===== src/rtl/psum_ofifo.sv =====
// -----------------------------------------------------------------------------
// psum_ofifo
//
// Output collection stage behind the chained mac_col columns. Each column
// writes its psum on its own cycle (one cycle of skew per column), so every
// column gets an independent FIFO. A full row is offered only when every
// column holds at least one entry; a row read pops all columns together and
// presents the row on a registered output one cycle later.
//
// Optional feature (macro PSUM_OFIFO_DROP_CNT_EN):
//   adds a 16-bit saturating drop counter output, drop_cnt.
//
// Parameters:
//   col      number of mac_col columns collected
//   bw_psum  width of one column psum
//   depth    entries per column FIFO (power of 2, >= 2)
//
// Ports:
//   clk        clock, rising edge
//   reset      asynchronous active-low reset
//   in         column c psum on [c*bw_psum +: bw_psum]
//   wr         per-column write strobe
//   rd         row read request
//   o_valid    every column FIFO is non-empty (combinational)
//   o_full     at least one column FIFO is full
//   out        registered row, column c on [c*bw_psum +: bw_psum]
//   out_valid  one-cycle pulse: out holds a newly popped row
//   o_ovf      sticky: a write was dropped since reset
//   drop_cnt   (optional) number of dropped writes, saturating
// -----------------------------------------------------------------------------
module psum_ofifo #(
    parameter int col     = 8,
    parameter int bw_psum = 32,
    parameter int depth   = 8
) (
    input  logic                   clk,
    input  logic                   reset,
    input  logic [col*bw_psum-1:0] in,
    input  logic [col-1:0]         wr,
    input  logic                   rd,
    output logic                   o_valid,
    output logic                   o_full,
    output logic [col*bw_psum-1:0] out,
    output logic                   out_valid,
    output logic                   o_ovf
`ifdef PSUM_OFIFO_DROP_CNT_EN
    ,
    output logic [15:0]            drop_cnt
`endif
);

    localparam int AW = $clog2(depth);

    typedef logic [AW-1:0] ptr_t;
    typedef logic [AW:0]   cnt_t;

    ptr_t wr_ptr_q [col];
    ptr_t wr_ptr_d [col];
    ptr_t rd_ptr_q [col];
    ptr_t rd_ptr_d [col];
    cnt_t count_q  [col];
    cnt_t count_d  [col];

    logic [bw_psum-1:0] mem_q [col][depth];

    logic [col-1:0]         empty;
    logic [col-1:0]         full;
    logic [col-1:0]         push;
    logic [col-1:0]         drop;
    logic                   pop;
    logic [col*bw_psum-1:0] head_row;
    logic [col*bw_psum-1:0] out_q;
    logic                   out_valid_q;
    logic                   ovf_q;
    logic                   ovf_d;

    always_comb begin
        // NOTE: every signal driven here gets a value on every path first,
        // otherwise synthesis infers a latch to hold the old value.
        empty = '0;
        full  = '0;
        for (int c = 0; c < col; c++) begin
            empty[c] = (count_q[c] == '0);
            full[c]  = (count_q[c] == cnt_t'(depth));
        end
    end

    assign o_valid = ~|empty;
    assign o_full  = |full;
    assign pop     = rd & o_valid;

    // A full column may still accept a write in the cycle it is popped.
    assign push = wr & (~full | {col{pop}});
    assign drop = wr & full & {col{~pop}};

    always_comb begin
        head_row = '0;
        for (int c = 0; c < col; c++) begin
            wr_ptr_d[c] = push[c] ? wr_ptr_q[c] + ptr_t'(1) : wr_ptr_q[c];
            rd_ptr_d[c] = pop     ? rd_ptr_q[c] + ptr_t'(1) : rd_ptr_q[c];
            case ({push[c], pop})
                2'b10:   count_d[c] = count_q[c] + cnt_t'(1);
                2'b01:   count_d[c] = count_q[c] - cnt_t'(1);
                default: count_d[c] = count_q[c];
            endcase
            head_row[c*bw_psum +: bw_psum] = mem_q[c][rd_ptr_q[c]];
        end
        ovf_d = ovf_q | (|drop);
    end

    // NOTE: sequential state uses non-blocking assignments so every register
    // samples pre-edge values regardless of statement order.
    always_ff @(posedge clk or negedge reset) begin
        if (!reset) begin
            for (int c = 0; c < col; c++) begin
                wr_ptr_q[c] <= '0;
                rd_ptr_q[c] <= '0;
                count_q[c]  <= '0;
            end
            out_q       <= '0;
            out_valid_q <= 1'b0;
            ovf_q       <= 1'b0;
        end else begin
            for (int c = 0; c < col; c++) begin
                wr_ptr_q[c] <= wr_ptr_d[c];
                rd_ptr_q[c] <= rd_ptr_d[c];
                count_q[c]  <= count_d[c];
            end
            out_valid_q <= pop;
            if (pop) begin
                out_q <= head_row;
            end
            ovf_q <= ovf_d;
        end
    end

    // NOTE: storage has no reset; counts gate every read, so stale contents
    // are never observable and the array can map onto plain RAM.
    always_ff @(posedge clk) begin
        for (int c = 0; c < col; c++) begin
            if (push[c]) begin
                mem_q[c][wr_ptr_q[c]] <= in[c*bw_psum +: bw_psum];
            end
        end
    end

    assign out       = out_q;
    assign out_valid = out_valid_q;
    assign o_ovf     = ovf_q;

`ifdef PSUM_OFIFO_DROP_CNT_EN
    logic [15:0] drop_cnt_q;
    logic [15:0] drop_cnt_d;
    logic [16:0] drop_sum;

    // One spare bit catches the carry so the count can clamp at all-ones.
    always_comb begin
        drop_sum = {1'b0, drop_cnt_q};
        for (int c = 0; c < col; c++) begin
            drop_sum = drop_sum + 17'(drop[c]);
        end
        drop_cnt_d = drop_sum[16] ? 16'hFFFF : drop_sum[15:0];
    end

    always_ff @(posedge clk or negedge reset) begin
        if (!reset) begin
            drop_cnt_q <= '0;
        end else begin
            drop_cnt_q <= drop_cnt_d;
        end
    end

    assign drop_cnt = drop_cnt_q;
`endif

endmodule

===== config.mk =====
export PLATFORM = ihp-sg13g2
export DESIGN_NAME = psum_ofifo
export DESIGN_NICKNAME = d
export VERILOG_FILES = /design/src/rtl/psum_ofifo.sv
export SDC_FILE = /design/constraint.sdc
export NUM_CORES = 2
export LEC_CHECK = 0
export BUFFER_PORTS_ARGS = -buffer_cell sg13g2_buf_4
export CAP_MARGIN = 15
export CORE_ASPECT_RATIO = 0.5
export CORE_MARGIN = 20
export CORE_UTILIZATION = 55
export CTS_CLUSTER_SIZE = 6
export DETAILED_ROUTE_END_ITERATION = 12
export PLACE_DENSITY_LB_ADDON = 0.3
export SLEW_MARGIN = 15
export SYNTH_ARGS = -nofsm -noshare
export SYNTH_HDL_FRONTEND = slang
export SYNTH_SLANG_ARGS = --single-unit

===== constraint.sdc =====
create_clock -name clk -period 2.85 [get_ports clk]
set_clock_uncertainty 0.15 [all_clocks]
set_input_delay 0.285 -clock clk [delete_from_list [all_inputs] [get_ports clk]]
set_output_delay 0.285 -clock clk [all_outputs]
set_load 0.03 [all_outputs]

==> Word level (Yosys, flattened, before mapping) <==
Memories as Yosys holds them, arrays and structs flattened.
Cells that the tools add are included.
{ "word_totals": {"regBits": 338, "memories": 1, "latchBits": 0, "out_inout_bits": 260, "input_bits": 267, "word_cells": 224, "mem_bits_rw": 2048, "romBits": 0} }
{ "mem_list": {"columns": ["name", "words", "word_bits", "read_ports", "rd_ports_with_merged_regs", "write_ports", "line", "rtl"], "rows": [
  ["mem_q", 8, 256, 8, 0, 8, "64", "logic [bw_psum-1:0] mem_q [col][depth];"]
]} }
{ "op_classes": {"n_shift": 0, "mux": 64, "mul": 0, "add_sub_neg": 32, "div": 0, "reduce_logical": 28, "n_lt_le_gt_ge": 24, "bitwise": 24, "n_eq_ne": 24} }
{ "op_table": {"columns": ["operator", "count"], "rows": [
  ["$mux 256", 8],
  ["$bmux 32 s3", 8],
  ["$demux 32 s3", 8],
  ["$mux 32", 24],
  ["$ge 4x4->1 const B", 16],
  ["$not 3->4", 16],
  ["$pmux 4 s2", 8],
  ["$add 3x1->3 const B", 16],
  ["$add 4x1->4 const B", 8],
  ["$eq 4x4->1 const B", 8],
  ["$logic_not 4->1", 8],
  ["$lt 4x1->1 const B", 8],
  ["$sub 4x1->4 const B", 8],
  ["$and 8x8->8", 3],
  ["$reduce_or 8->1", 3],
  ["$eq 2x1->1 const B", 8],
  ["$eq 2x2->1 const B", 8],
  ["$reduce_bool 2->1", 8],
  ["$logic_and 1x1->1", 8],
  ["$mux 1", 8],
  ["$not 8->8", 1],
  ["$or 8x8->8", 1],
  ["$and 1x1->1", 1],
  ["$logic_not 1->1", 1],
  ["2 further kinds", 2]
]} }

==> Longest topological paths before layout <==
{ "logic_depth": {"word_depth": 8, "ltp_mapped": 13, "mapped_depth_nobuf": 6} }

==> Worst setup path after synthesis <==
Ideal clock, no wire load.
{ "synth_timing": {"path_kind": "reg2reg", "start": "reg count_q[0] in the netlist's numbering", "end": "mem mem_q[0][705] in the netlist's numbering", "synth_period_minus_slack_ns": 1.706, "setup_time_ns": 0.118, "arrival_time_ns": 1.438, "path_buffers": 7, "required_time_ns": 2.582, "slack_ns": 1.144, "path_stages_with_launch": 14, "path_cell_list": "dfrbpq_1 > buf_8 > nor4_2 > or4_1 > buf_8 > or3_2 > buf_8 > inv_4 > buf_16 > buf_16 > o21ai_1 > buf_8 > buf_16 > mux2_1"} }
{ "synth_rtl": {"columns": ["element", "line", "rtl"], "rows": [
  ["start, declared", "61", "cnt_t count_q [col];"],
  ["start signal, assigned by index", "127", "count_q[c] <= count_d[c];"],
  ["end, declared", "64", null]
]} }

==> summary.txt <==
Power and ir drop
  – Internal Pwr Total: 117 mW
  – Sequential cell fraction of total power: 49.1%
  – Clock share of power: 25.2%
  – Switching power total: 33.5 mW
  – Proportion of total power due to net switching: 22.2%
  – Sum of internal, switching and leakage power: 151 mW
  – Portion of total power attributed to combinational logic: 25.7%
  – Leakage Power: 9650 nW
  – Maximum vdd drop: 13.4 mV
  – Total power per unit cell area: 618 mW/mm2

Clocking
  – Buffers from clock root to sink, at most: 4
  – Number of buffers inserted during clock tree synthesis: 471
  – Clock slew at the register clock pins of the worst setup and hold paths: 0.02 ns
  – CTS H-Tree Depth: 6
  – CTS Root Cell: sg13g2_buf_16
  – Number of clock sinks seen by CTS: 2386
  – TritonCTS clock tree: built
  – Clock latency at the later pin of the worst-skew pair: 0.44 ns
  – Post-CTS setup-driven buffer insertion count: 0

STA
  – Total negative slack: 0 ns
  – Peak clock frequency supported by timing: 386 MHz
  – Tightest hold margin: 0.131 ns
  – Total setup violations reported at the end of the flow: 0
  – Number of max-slew violations in the final report: 0
  – Slew at the pin closest to its max-slew limit: 0.936 ns
  – Worst Slack Setup Final: 0.262 ns
  – Relative slew slack: 62.7%
  – Tmin final: 2.59 ns
  – Hold Violations, Final: 0
  – Number of max-fanout violations in the final report: 0
  – Final period utilization: 90.8%
  – Unrepaired setup endpoints after global routing: no

Final layout
  – Utilization of the core after routing: 67.4%
  – Layout Nets: 10805
  – Fraction of final layout cells with drive strength greater than 1: 11.7%
  – Fill cell instance count of the final layout: 14703
  – Area growth from synthesis to layout: 21.2%
  – Final cell count without fillers: 10589
  – Area of all placed cells without fillers: 0.244 mm2

Drt
  – Remaining antenna violation count after routing: 0
  – DR vias: 62708
  – Wire length per cell after detailed routing: 32.9 um
  – Metal3 WL: 147000 um
  – Via density per instance: 5.92
  – DRT iter0 DRCs: 2420
  – Drt drc: 0
  – Routed wl Metal4: 3810 um
  – Wire length on Metal2: 198000 um
  – Number of search-and-repair iterations in the first detailed-routing pass: 7
  – Wirelength, routed: 349000 um

Yosys
  – Library cell with the highest instance count after synthesis: sg13g2_dfrbpq_1
  – Top area cells in the synthesized netlist: sg13g2_dfrbpq_1 58%, sg13g2_mux2_1 18%, sg13g2_mux4_1 9.7%
  – Flops & latches, synth: 2386
  – Commonest cells post-synth: 2386 x sg13g2_dfrbpq_1, 2048 x sg13g2_mux2_1, 512 x sg13g2_mux4_1
  – Dominant synthesized flop cell: sg13g2_dfrbpq_1
  – Share of the yosys chip area belonging to registers: 58.1%
  – Yosys warns: 1
  – Number of standard cells after synthesis: 7302
  – Area share of the leading cell type in the synthesized netlist: 58.1%
  – Cell type with the highest aggregate area in the netlist: sg13g2_dfrbpq_1
  – Distinct cells, synth: 33
  – Netlist area before placement: 0.201 mm2
  – Syn Area/Cell: 27.6 um2

Min path
  – Worst hold path depth: 2
  – Worst Hold Class: reg2reg
  – Endpoint of the worst hold path: out[123]
  – Hold path startpoint: out[123]

Job
  – Count of max-cap constraint violations: 0

Floorplan
  – Initial Utilization: 55.6%
  – Core ar.: 0.362 mm2
  – Total number of placement rows: 112
  – Total die area: 0.419 mm2
  – Height of the die: 468 um
  – Die Wd: 896 um
  – I/O pins: 527
  – Number of tap instances: 0

Place
  – Estimated wirelength of the detail-placed design: 253000 um
  – Placed cells: 9799
  – Count of buffers from port buffering: 526
  – Post-DP Area: 0.216 mm2
  – Setup Slack @ Placement: 0.265 ns
  – RePlAce Congestion: 0.478

GRT
  – Largest net degree at the start of global routing: 9
  – GRT Residual Overflow: 0
  – Global-route wire length before repair: 528000 um
  – Gr usage total: 10.4%
  – Number of antenna violations at the first check in global routing: 9
  – Vias in the first global route: 69432

Worst setup path
  – Worst Setup End Kind: flip-flop
  – Capturing point of the worst reg2reg path: mem_q[0][456]
  – Critical register-to-register path startpoint: count_q[4]
  – Critical setup path kind: reg2reg
  – Number of cells on the worst reg-to-reg path: 9
  – Launching element type of the critical path: flip-flop
  – Required time of the worst setup path: 3.01 ns
  – Max Fanout on Critical Path: 8
  – R2R Setup Slk: 0.26 ns
  – Arrival time reported for the critical path endpoint: 2.75 ns

Status
  – Status: completed
==> cell type report <==
class                   count  area [um2]  share of cell area (%)
multi-input cells        4022       70000                    28.7
inverters                  18         103                  0.0424
tie cells                2048       14900                    6.09
clock buffers             521       23600                    9.68
clock inverters             1        7.26                 0.00297
flip-flops and latches   2386      117000                    47.9
repair buffers           1591       18500                    7.60
diodes                      2        10.9                 0.00446
==> worst max-delay path by stage <==
stage                      startpoint       endpoint  slack [ns]  cells past startpoint
after floorplan            count_q[0]  mem_q[0][705]        1.14                     13
after global placement    count_q[16]  mem_q[1][702]        0.28                      8
after detailed placement   count_q[4]  mem_q[0][464]        0.26                      9
after CTS                  count_q[4]  mem_q[0][456]        0.20                      9
after global routing       count_q[4]  mem_q[0][464]        0.06                      9
final                      count_q[4]  mem_q[0][456]        0.26                      9
==> critical path: stages (launching register included) <==
cell and delay, ns:
sg13g2_dfrbpq_1 0.24, sg13g2_nor4_2 0.19, sg13g2_or4_1 0.19, sg13g2_or3_2 0.19
sg13g2_inv_4 0.09, sg13g2_buf_2 0.17, sg13g2_buf_1 0.15, sg13g2_o21ai_1 0.52
sg13g2_buf_1 0.34, sg13g2_mux2_1 0.22
==> flip-flops by register name (all words and copies together), names as in the netlist <==
register / count
mem_q: 2048
count_q: 32
out_valid: 1
out: 256
wr_ptr_q: 24
o_ovf: 1
rd_ptr_q: 24
==> metal layers <==
metal / up-vias / part of all wire (%) / global-route usage [%]
Metal1: 33151 / - / -
Metal2: 29049 / 57 / 26.1
Metal3: 506 / 42 / 16.2
Metal4: 2 / 1.1 / 0.151
Metal5: - / 0.0060 / 0
==> cells in the final DEF (no fill, tap or decap), types with 63 or more instances in the layout <==
master / count
sg13g2_buf_4: 575
sg13g2_mux2_1: 2048
sg13g2_nand2_1: 297
sg13g2_buf_1: 617
sg13g2_nor2b_1: 257
sg13g2_o21ai_1: 313
sg13g2_a21oi_1: 287
sg13g2_buf_2: 122
sg13g2_mux4_1: 512
sg13g2_dfrbpq_1: 2386
sg13g2_dlygate4sd3_1: 266
sg13g2_nor2_1: 63
sg13g2_tiehi: 2048
sg13g2_buf_16: 521
==> power groups by stage <==
stage          clock [mW]  combinational, mW  sequential [mW]
6_report             37.9               38.8             74.0
5_1_grt              39.4               41.8             75.3
4_1_cts              38.1               39.1             74.1
3_5_place_dp            0               38.4             74.4
3_3_place_gp            0               37.8             73.9
2_1_floorplan           0               31.5             72.9
==> what timing repair did <==
item,CTS,global route
hold buffers,266,0
hold endpoints to repair,2105,0
resized for setup,0,0
==> kinds of logic after synthesis <==
kind of cell    after synthesis  share of synthesized area, %
buf+inv                     893                          7.18
flops                      2386                          58.1
xor+xnor                     63                         0.454
simple gates                761                          3.24
other cells                   1                       0.00360
compound gates              638                          2.92
mux                        2560                          28.1
No activity file was read; power rests on OpenSTA's default activity.
